**config.mk**
```make
export PLATFORM = asap7
export DESIGN_NAME = ram_shim_reader
export DESIGN_NICKNAME = d
export VERILOG_FILES = /design/src/rtl/ram_shim_reader.sv
export SDC_FILE = /design/constraint.sdc
export NUM_CORES = 1
export LEC_CHECK = 0
export BUFFER_PORTS_ARGS = -buffer_cell BUFx2_ASAP7_75t_R
export CAP_MARGIN = 20
export CORE_MARGIN = 2
export CORE_UTILIZATION = 54
export CORNER = BC
export DETAILED_ROUTE_END_ITERATION = 8
export PLACE_DENSITY = 0.8
export SYNTH_ARGS = -nofsm -noshare
export SYNTH_HDL_FRONTEND = slang
export SYNTH_SLANG_ARGS = --single-unit
```
**constraint.sdc**
```tcl
# times in ps, capacitances in fF
create_clock -name clk -period 480 [get_ports clk]
set_input_delay 0 -clock clk [delete_from_list [all_inputs] [get_ports clk]]
set_output_delay 0 -clock clk [all_outputs]
set_load 2 [all_outputs]
```
**src/rtl/ram_shim_reader.sv**
```systemverilog
// Raster RAM read shim: fetches one signed sample as two RAM words,
// low word first, and presents the reassembled sample to the consumer.
module ram_shim_reader #(
  parameter int                 RAM_WID      = 32,
  parameter logic [RAM_WID-1:0] BASE_ADDR    = 32'h1000000,
  parameter int                 MAX_BYTE_WID = 13,
  parameter int                 DAT_WID      = 24,
  parameter int                 RAM_WORD     = 16
) (
  input  logic                clk,
  input  logic                rst,
  input  logic                fetch,
  input  logic                rewind,
  output logic [DAT_WID-1:0]  data,
  output logic                finished,
  output logic [RAM_WID-1:0]  addr,
  output logic                read,
  input  logic [RAM_WORD-1:0] word,
  input  logic                valid
);

  localparam int HW = DAT_WID - RAM_WORD;
  localparam logic [MAX_BYTE_WID-1:0] STEP =
    MAX_BYTE_WID'(RAM_WORD / 8);

  typedef enum logic [2:0] {
    IDLE,
    RD_LO,
    GAP,
    RD_HI,
    DONE
  } state_t;

  state_t                  state_q;
  logic [MAX_BYTE_WID-1:0] off_q;
  logic [MAX_BYTE_WID-1:0] off_d;
  logic [RAM_WORD-1:0]     lo_q;
  logic [DAT_WID-1:0]      data_q;
  logic                    fin_q;
  logic                    read_q;
  logic                    ack;

  // next word offset; wraps silently at the counter width
  assign off_d = off_q + STEP;
  assign ack   = read_q && valid;

  assign addr     = BASE_ADDR + RAM_WID'(off_q);
  assign data     = data_q;
  assign finished = fin_q;
  assign read     = read_q;

  // fetch sequencer: low word, one idle cycle, high word, then hold
  always_ff @(posedge clk) begin
    if (rst) begin
      state_q <= IDLE;
      off_q   <= '0;
      lo_q    <= '0;
      data_q  <= '0;
      fin_q   <= 1'b0;
      read_q  <= 1'b0;
    end else begin
      unique case (state_q)
        IDLE: begin
          if (rewind) off_q <= '0;
          if (fetch) begin
            read_q  <= 1'b1;
            state_q <= RD_LO;
          end
        end
        RD_LO: begin
          if (ack) begin
            lo_q    <= word;
            off_q   <= off_d;
            read_q  <= 1'b0;
            state_q <= GAP;
          end
        end
        GAP: begin
          read_q  <= 1'b1;
          state_q <= RD_HI;
        end
        RD_HI: begin
          if (ack) begin
            data_q  <= {word[HW-1:0], lo_q};
            off_q   <= off_d;
            read_q  <= 1'b0;
            fin_q   <= 1'b1;
            state_q <= DONE;
          end
        end
        DONE: begin
          if (!fetch) begin
            fin_q   <= 1'b0;
            state_q <= IDLE;
          end
        end
        default: begin
          read_q  <= 1'b0;
          fin_q   <= 1'b0;
          state_q <= IDLE;
        end
      endcase
    end
  end

endmodule
```
==> results.yml, run 1 <==
floorplanning:
  dieArea_um2: 151
  design.core.area_um2: 66.5
  num_rows: 30
  io-pin-count: 79
  start_util_pct: 55.8
  chipWidth_um: 12.3
  die_h_um: 12.3
placement:
  portBuffers: 58
  dp.cells: 386
  place_area_um2: 40.7
  hpwlAfterDp_um: 544
  place.gp.congestion: 0.515
  dpl_worst_slack_ps: 227
grt:
  grt_pass1_vias: 2663
  grt_max_degree: 52
  gr-usage-all-layers_pct: 6.30
  grt_pass1_wl_mm: 1.25
  grt_overflow_total: 0
clock_tree:
  cts_setup_buffers: 0
  cts.clk_slew.worst_paths_ps: 21
  cts_sinks: 57
  numCtsBuffers: 9
  cts_htree_levels: 3
  clk_path_buf_depth: 2
  clock_latency_ps: 43
  clock-root-buffer: "BUFx2"
  cts_tree: "built"
worst_setup_path:
  end_kind: "flop"
  cp_slowest_stage_delay_ps: 67
  worst_setup_path_start_kind: "flop"
  ff2ff_setup_slack_ps: 218
  path_cells: "INVx3, OR4x2, NOR2x2, OA211x2"
  path_class: "flop to flop"
  worstPathArrival_ps: 296
  worstPathMaxFanout: 41
  r2r_cells: 4
  critPathSlowestCell: "NOR2x2"
  critPathRequiredTime_ps: 514
final_layout:
  area_growth_pct: 24.8
  nFillCells: 362
  drive_above_1_share_pct: 48.6
  finish.utilization_pct: 69.7
  fin_nets: 414
  n_antenna_cell: 0
  final_cells: 457
  design_area_um2: 46.3
synth:
  synth_top_cells_by_area: "DFFHQNx1 45%, OA211x2 14%, NAND2x1 8.7%"
  ys_types: 31
  syn_area_per_cell_um2: 0.129
  synthesis.area_um2: 37.1
  synthFlopType: "DFFHQNx1"
  ys_seq_area_share_pct: 44.8
  yosys.area.top_type: "DFFHQNx1"
  async_reset_ff_share_pct: 0
  synth.most_common_cell: "DFFHQNx1"
  syn_inst: 288
  synth_common_cells: "57 x DFFHQNx1, 45 x OA211x2, 42 x INVx1"
  synth_top_area_share_pct: 44.8
  synth-seq-cells: 57
  yosysWarnings: 1
route:
  via_count: 2824
  drtPass1Iterations: 4
  wl_um: 765
  wire_per_inst_um: 1.67
  via_per_inst: 6.18
  drt_iter0_drc: 115
  ant_nets: 0
  post-route-drc-count: 0
power_and_ir_drop:
  power_density_nw_per_um2: 7670
  ir_drop_v: 0.00183
  leakagePower_nw: 29.6
flow_run:
  max_cap_violations: 0
timing:
  maxSlewViolCount: 0
  skew_ps: 3.47
  period_share_pct: 54.6
  slew_headroom_pct: 31.5
  rsz0062_at_grt: "false"
  fmax_ghz: 3.82
  period_needed_ps: 262
  fin_setup_tns_ps: 0
  setup_violations: 0
  fin_ws_ps: 218
  tightest_slew_ps: 219
  finalHoldViolCount: 0
worst_hold_path:
  hold_depth: 4
  hold_path_class: "primary input to flop"
run_status:
  status: "complete, no violations"
stage by stage:
stage | hold WS (ps) | power, mW
floorplan | -5.27 | 0.220
global placement | 11.8 | 0.222
detailed placement | 11.8 | 0.223
CTS | 1.07 | 0.356
global route | 2.53 | 0.365
finish | 4.85 | 0.355
worst paths after layout:
kind | startpoint | endpoint
setup reg to reg | state_q[2]$_SDFFE_PP0P_ | data[16]$_SDFFE_PP0P_
hold / removal | word[1] | data[17]$_SDFFE_PP0P_
setup / recovery | state_q[2]$_SDFFE_PP0P_ | data[16]$_SDFFE_PP0P_
hold reg to reg | finished$_SDFFE_PP0P_ | finished$_SDFFE_PP0P_
layout by cell type, fill, tap and decap left out:
master,n
AND4x2,2
XOR2x2,1
NOR2x1,1
OA211x2,45
AND3x1,5
OAI21x1,7
TIEHIx1,1
AND2x4,1
OR4x2,2
BUFx12,2
NAND2x1,37
AND2x2,6
INVx1,42
TIELOx1,19
OR3x1,12
OR4x1,4
BUFx4f,2
AO21x1,12
AO32x1,1
OR5x1,1
OR2x2,1
AOI211x1,1
BUFx2,124
XNOR2x2,3
INVx3,2
NOR2x2,1
OA21x2,1
DFFHQNx1,57
AO221x1,1
AOI21x1,3
layer usage:
metal  track usage (%)  vias up  wire length, um
M1                   -     1130                -
M6                   0        0                0
M4                3.09       57               77
M5                2.74        0               45
M2                12.7     1450              282
M7                   0        -                0
M3                12.3      187              360
registers in the layout (all words and copies together), names as in the netlist:
name,cells
off_q,12
finished,1
data,24
read,1
state_q,3
lo_q,16
layout make-up:
type / count / area, um2 / share of cell area, %
sequential: 57 / 16.6 / 35.9
tap: 60 / 1.75 / 3.78
multi-input combinational: 148 / 15.4 / 33.1
inverter: 43 / 1.91 / 4.12
clock inverter: 1 / 0.0729 / 0.157
clock buffer: 14 / 1.43 / 3.08
tie: 20 / 0.875 / 1.89
timing repair buffer: 114 / 8.31 / 17.9
timing repair:
item	CTS	global route
gates resized for setup	0	0
endpoints found under the hold margin	33	1
hold buffers	55	1
setup endpoints to repair	0	0
power by group:
group	internal [mW]	total, mW	switching, mW
sequential	0.183	0.186	0.00346
clock	0.0663	0.130	0.0639
combinational	0.0199	0.0387	0.0188
total	0.269	0.355	0.0862
cell families (layout without fill, tap and decap cells):
kind of cell    Yosys count  in the layout  synth area share, %
buf+inv                  81            172                 13.6
simple gates             73             73                 18.1
compound gates           71             71                 21.6
flops                    57             57                 44.8
xor+xnor                  4              4                 1.73
other cells               2             20                0.236
critical path, delay by kind of cell, from the launching register on:
kind,cells,cell delay (ps)
buf+inv,1,8
flops,1,63
simple gates,2,127
compound gates,1,36
(Power assumes the default switching activity.)
==> run 2: changes to the inputs <==
--- a/config.mk
+++ b/config.mk
@@ -5,13 +5,14 @@
 export SDC_FILE = /design/constraint.sdc
 export NUM_CORES = 1
 export LEC_CHECK = 0
+export ABC_AREA = 1
 export BUFFER_PORTS_ARGS = -buffer_cell BUFx2_ASAP7_75t_R
 export CAP_MARGIN = 20
 export CORE_MARGIN = 2
 export CORE_UTILIZATION = 54
 export CORNER = BC
 export DETAILED_ROUTE_END_ITERATION = 8
-export PLACE_DENSITY = 0.8
+export PLACE_DENSITY = 0.79
 export SYNTH_ARGS = -nofsm -noshare
 export SYNTH_HDL_FRONTEND = slang
 export SYNTH_SLANG_ARGS = --single-unit
==> constraint.sdc (replaced) <==
# times in ps, capacitances in fF
create_clock -name clk -period 270 [get_ports clk]
set_input_delay 0 -clock clk [delete_from_list [all_inputs] [get_ports clk]]
set_output_delay 0 -clock clk [all_outputs]
set_load 2 [all_outputs]
==> run 2 against run 1 <==
Compared with the run above:
- global-route usage barely moved
- power up 110%
- utilization grew 1.3 points
- maximum frequency grew 27%
- clock power grew 120%
- critical path depth increased by 3
- largest cell class is now multi-input gates
- largest power group unchanged
- highest routed layer unchanged
==> results.yml, run 2 <==
run_status:
  status: "complete, no violations"
synth:
  yosys.area.top_type: "DFFHQNx1"
  synthesis.area_um2: 41.5
  syn_area_per_cell_um2: 0.117
  async_reset_ff_share_pct: 0
  yosysWarnings: 1
  synth_top_cells_by_area: "DFFHQNx1 40%, OA21x2 16%, INVx1 8.5%"
  synth_common_cells: "81 x INVx1, 64 x OA21x2, 57 x DFFHQNx1"
  synth_top_area_share_pct: 40.0
  synth-seq-cells: 57
  syn_inst: 354
  ys_seq_area_share_pct: 40.0
  ys_types: 22
  synthFlopType: "DFFHQNx1"
  synth.most_common_cell: "INVx1"
grt:
  grt_max_degree: 33
  grt_pass1_vias: 2967
  grt_pass1_wl_mm: 1.35
  grt_overflow_total: 0
  gr-usage-all-layers_pct: 6.28
worst_setup_path:
  crit_top_cell: "NOR2x2"
  critPathRequiredTime_ps: 304
  worstPathArrival_ps: 241
  critPathSlowestCell: "DFFHQNx1"
  path_cells: "INVx2, NOR2x2, NAND2x2, OAI21x1, NOR2x2, NAND2x1, AOI21x1"
  cp_slowest_stage_delay_ps: 56
  path_class: "flop to flop"
  worstPathMaxFanout: 10
  worst_setup_path_start_kind: "flop"
  end_kind: "flop"
timing:
  fin_ws_ps: 63.1
  timing.hold.ws_ps: 1.03
  rsz0062_at_grt: "false"
  setup_violations: 0
  fmax_ghz: 4.83
  finalHoldViolCount: 0
  skew_ps: 3.49
  tightest_slew_ps: 147
  maxSlewViolCount: 0
  period_share_pct: 76.6
  slew_headroom_pct: 54.1
  fin_setup_tns_ps: 0
  period_needed_ps: 207
final_layout:
  layout_commonest_cell: "BUFx2"
  area_growth_pct: 24.3
  largest_reg_flops: 24
  final_cells: 526
  design_area_um2: 51.6
  drive_above_1_share_pct: 44.2
  nFillCells: 405
  fin_nets: 480
  n_antenna_cell: 0
  layout_common_cells: "113 x BUFx2, 81 x INVx1, 64 x OA21x2"
  finish.utilization_pct: 70.9
route:
  ant_nets: 0
  drt_iter0_drc: 65
  drtPass1Iterations: 3
  via_per_inst: 5.75
  wl_um: 823
  via_count: 3026
  post-route-drc-count: 0
  wire_per_inst_um: 1.56
power_and_ir_drop:
  leakagePower_nw: 31.6
  power_mw: 0.750
  ir_drop_v: 0.00544
  power_density_nw_per_um2: 14500
clock_tree:
  cts_sinks: 57
  cts_setup_buffers: 0
  clock-root-buffer: "BUFx2"
  cts.clk_slew.worst_paths_ps: 23
  cts_tree: "built"
  ctsResizeCount: 0
  ctsHoldBuffers: 44
  cts_htree_levels: 3
  clk_path_buf_depth: 2
  numCtsBuffers: 9
  clock_latency_ps: 45
floorplanning:
  num_rows: 31
  die_h_um: 12.8
  dieArea_um2: 163
  start_util_pct: 57.0
  design.core.area_um2: 72.8
  chipWidth_um: 12.8
  io-pin-count: 79
placement:
  place.gp.congestion: 0.527
  hpwlAfterDp_um: 580
  portBuffers: 58
  place_area_um2: 46.3
  dp.cells: 464
  dpl_worst_slack_ps: 63.4
worst_hold_path:
  hold_path_class: "primary input to flop"
flow_run:
  max_cap_violations: 0
## run 2: final timing paths
path	start	end	slack, ps	depth (start not counted)
min	fetch	read$_SDFFE_PP0P_	1	5
min reg2reg	data[15]$_SDFFE_PP0P_	data[15]$_SDFFE_PP0P_	36	1
max	state_q[2]$_SDFFE_PP0P_	off_q[3]$_SDFFE_PP0P_	63	7
max reg2reg	state_q[2]$_SDFFE_PP0P_	off_q[3]$_SDFFE_PP0P_	63	7
## run 2: worst max-delay path, delay by kind of cell (launching register included)
kind	cells	cell delay (ps)
simple gates	4	76
flops	1	56
compound gates	2	44
buf+inv	1	16
## run 2: layer usage
layer / global-route usage, % / share of wire, % / routed length [um]
M7: 0 / 0 / 0
M2: 12.9 / 38 / 315
M5: 2.87 / 5.8 / 48
M3: 12.4 / 47 / 383
M6: 0 / 0 / 0
M4: 2.54 / 9.2 / 76
## run 2: cell type report
cell class | count | area [um2] | area share [%]
multi-input cells | 179 | 18.7 | 36.3
flip-flops and latches | 57 | 16.6 | 32.2
well taps | 62 | 1.81 | 3.50
inverters | 84 | 3.72 | 7.20
tie cells | 20 | 0.875 | 1.69
clock inverters | 2 | 0.146 | 0.282
repair buffers | 108 | 7.93 | 15.4
clock buffers | 14 | 1.79 | 3.47
## run 2: cells by family after synthesis
logic type / after synthesis / share of synthesized area [%]
buffers and inverters: 116 / 14.6
AOI/OAI and AO/OA: 109 / 27.7
and+or+nand+nor: 70 / 17.4
DFF: 57 / 40.0
other: 2 / 0.211
## run 2: report_power, final
part / switching (mW) / total (mW) / internal, mW
clock network: 0.125 / 0.290 / 0.164
logic: 0.0718 / 0.125 / 0.0537
registers: 0.00621 / 0.335 / 0.329
total: 0.203 / 0.750 / 0.547
==> run 3: changes to the inputs <==
--- a/config.mk
+++ b/config.mk
@@ -5,11 +5,11 @@
 export SDC_FILE = /design/constraint.sdc
 export NUM_CORES = 1
 export LEC_CHECK = 0
-export ABC_AREA = 1
+export ABC_AREA = 0
 export BUFFER_PORTS_ARGS = -buffer_cell BUFx2_ASAP7_75t_R
 export CAP_MARGIN = 20
 export CORE_MARGIN = 2
-export CORE_UTILIZATION = 54
+export CORE_UTILIZATION = 53
 export CORNER = BC
 export DETAILED_ROUTE_END_ITERATION = 8
 export PLACE_DENSITY = 0.79
==> constraint.sdc (replaced) <==
# times in ps, capacitances in fF
create_clock -name clk -period 200 [get_ports clk]
set_input_delay 0 -clock clk [delete_from_list [all_inputs] [get_ports clk]]
set_output_delay 0 -clock clk [all_outputs]
set_load 2 [all_outputs]
==> run 3 against run 2 <==
Compared with the run above:
- critical path type unchanged
- maximum frequency is 7.4% higher
- critical endpoint is now lo_q[10]$_SDFFE_PP0P_
- non-clock buffer count is 21 higher
- sequential power is 33% higher
- count of clock-buffer cells in the layout is 1 lower
- design area is 7.8% lower
==> results.yml, run 3 (synthesis gave the netlist of run 1 again) <==
run_status:
  status: "complete, no violations"
worst_setup_path:
  end_kind: "flop"
  path_cells: "BUFx3, AND4x2, NAND2x1, BUFx6f, NAND2x1, OA211x2, BUFx2"
  worstPathMaxFanout: 32
  path_class: "flop to flop"
  critPathSlowestCell: "DFFHQNx1"
  worst_setup_path_start_kind: "flop"
  critPathRequiredTime_ps: 236
  cp_slowest_stage_delay_ps: 42
  crit_top_cell: "NAND2x1"
  worstPathArrival_ps: 229
grt:
  grt_overflow_total: 0
  grt_pass1_vias: 2662
  gr-usage-all-layers_pct: 6.33
  grt_max_degree: 52
  grt_pass1_wl_mm: 1.26
timing:
  skew_ps: 3.75
  setup_violations: 0
  fin_setup_tns_ps: 0
  finalHoldViolCount: 0
  maxSlewViolCount: 0
  rsz0062_at_grt: "false"
  period_share_pct: 96.4
  period_needed_ps: 193
  tightest_slew_ps: 64.0
  fmax_ghz: 5.19
  slew_headroom_pct: 80.0
floorplanning:
  dieArea_um2: 153
  die_h_um: 12.4
  io-pin-count: 79
  chipWidth_um: 12.4
  start_util_pct: 55.4
  num_rows: 30
  design.core.area_um2: 66.9
route:
  ant_nets: 0
  post-route-drc-count: 0
  drtPass1Iterations: 4
  drt_iter0_drc: 151
  wl_um: 784
  via_per_inst: 6.03
  via_count: 2848
  wire_per_inst_um: 1.66
final_layout:
  fin_nets: 429
  n_antenna_cell: 0
  nFillCells: 370
  drive_above_1_share_pct: 50.5
  final_cells: 472
  layout_common_cells: "124 x BUFx2, 57 x DFFHQNx1, 45 x OA211x2"
  area_growth_pct: 28.3
  layout_commonest_cell: "BUFx2"
  largest_reg_flops: 24
clock_tree:
  cts_htree_levels: 3
  clk_path_buf_depth: 2
  cts_sinks: 57
  clock_latency_ps: 44
  ctsResizeCount: 0
  numCtsBuffers: 9
  cts.clk_slew.worst_paths_ps: 22
  cts_tree: "built"
  clock-root-buffer: "BUFx2"
power_and_ir_drop:
  p_switching_mw: 0.211
  p_int_mw: 0.596
  clkPwrFrac_pct: 32.7
  seq_power_share_pct: 55.3
  leakagePower_nw: 31.7
  swShare_pct: 26.2
  ir_drop_v: 0.00385
  combPwrFrac_pct: 12.0
  power_density_nw_per_um2: 16900
flow_run:
  max_cap_violations: 0
placement:
  hpwlAfterDp_um: 551
  dp.cells: 400
  place.gp.congestion: 0.525
  portBuffers: 58
worst_hold_path:
  hold_path_class: "primary input to flop"
==> run 3: final timing paths <==
path	start	to	slack, ps	cells past startpoint
setup / recovery	state_q[2]$_SDFFE_PP0P_	lo_q[10]$_SDFFE_PP0P_	7	7
setup reg to reg	state_q[2]$_SDFFE_PP0P_	lo_q[10]$_SDFFE_PP0P_	7	7
hold / removal	word[2]	data[18]$_SDFFE_PP0P_	4	4
hold reg to reg	finished$_SDFFE_PP0P_	finished$_SDFFE_PP0P_	46	2
==> run 3: metrics by stage <==
stage | total power, mW | hold WS, ps | setup WS, ps | utilization [%] | cell area [um2]
5_1_grt | 0.830 | 1.41 | 5.55 | 71.1 | 47.6
4_1_cts | 0.806 | 0.159 | 8.35 | 70.8 | 47.4
3_5_place_dp | 0.537 | 12.2 | 16.2 | 63.1 | 42.2
6_report | 0.807 | 3.87 | 7.29 | 71.1 | 47.6
3_3_place_gp | 0.537 | 11.9 | 19.7 | 63.1 | 42.2
2_1_floorplan | 0.528 | -5.27 | 18.5 | - | 37.9
==> run 3: layer usage <==
| metal | GRT usage, % | wire, um | vias up |
|---|---|---|---|
| M7 | 0 | 0 | - |
| M5 | 2.25 | 36 | 0 |
| M4 | 2.93 | 75 | 54 |
| M2 | 13.2 | 293 | 1466 |
| M1 | - | - | 1160 |
| M6 | 0 | 0 | 0 |
| M3 | 12.5 | 379 | 168 |
==> run 3: critical path, delay by kind of cell, from the launching register on <==
kind            cells  cell delay, ps
buf+inv             3              54
simple gates        3              57
compound gates      1              21
flops               1              42
==> run 3: area by class of cell <==
| cell class | instances | area (um2) | area share, % |
|---|---|---|---|
| timing repair buffer | 129 | 9.86 | 20.7 |
| tap | 60 | 1.75 | 3.68 |
| clock inverter | 2 | 0.146 | 0.306 |
| multi-input combinational | 148 | 15.4 | 32.3 |
| sequential | 57 | 16.6 | 34.9 |
| tie | 20 | 0.875 | 1.84 |
| inverter | 43 | 1.91 | 4.01 |
| clock buffer | 13 | 1.08 | 2.27 |
==> run 3: what timing repair did <==
action,4_1_cts,5_1_grt
hold buffers,54,2
setup buffers,0,1
endpoints found under the hold margin,33,2
setup endpoints to repair,0,2
==> run 3: power by group through the flow <==
stage                     Clock, mW  Sequential [mW]  Combinational, mW
after floorplan                   0            0.463             0.0645
after global placement            0            0.463             0.0733
after detailed placement          0            0.463             0.0739
after CTS                     0.265            0.446             0.0953
after global routing          0.281            0.446              0.102
final                         0.264            0.446             0.0969
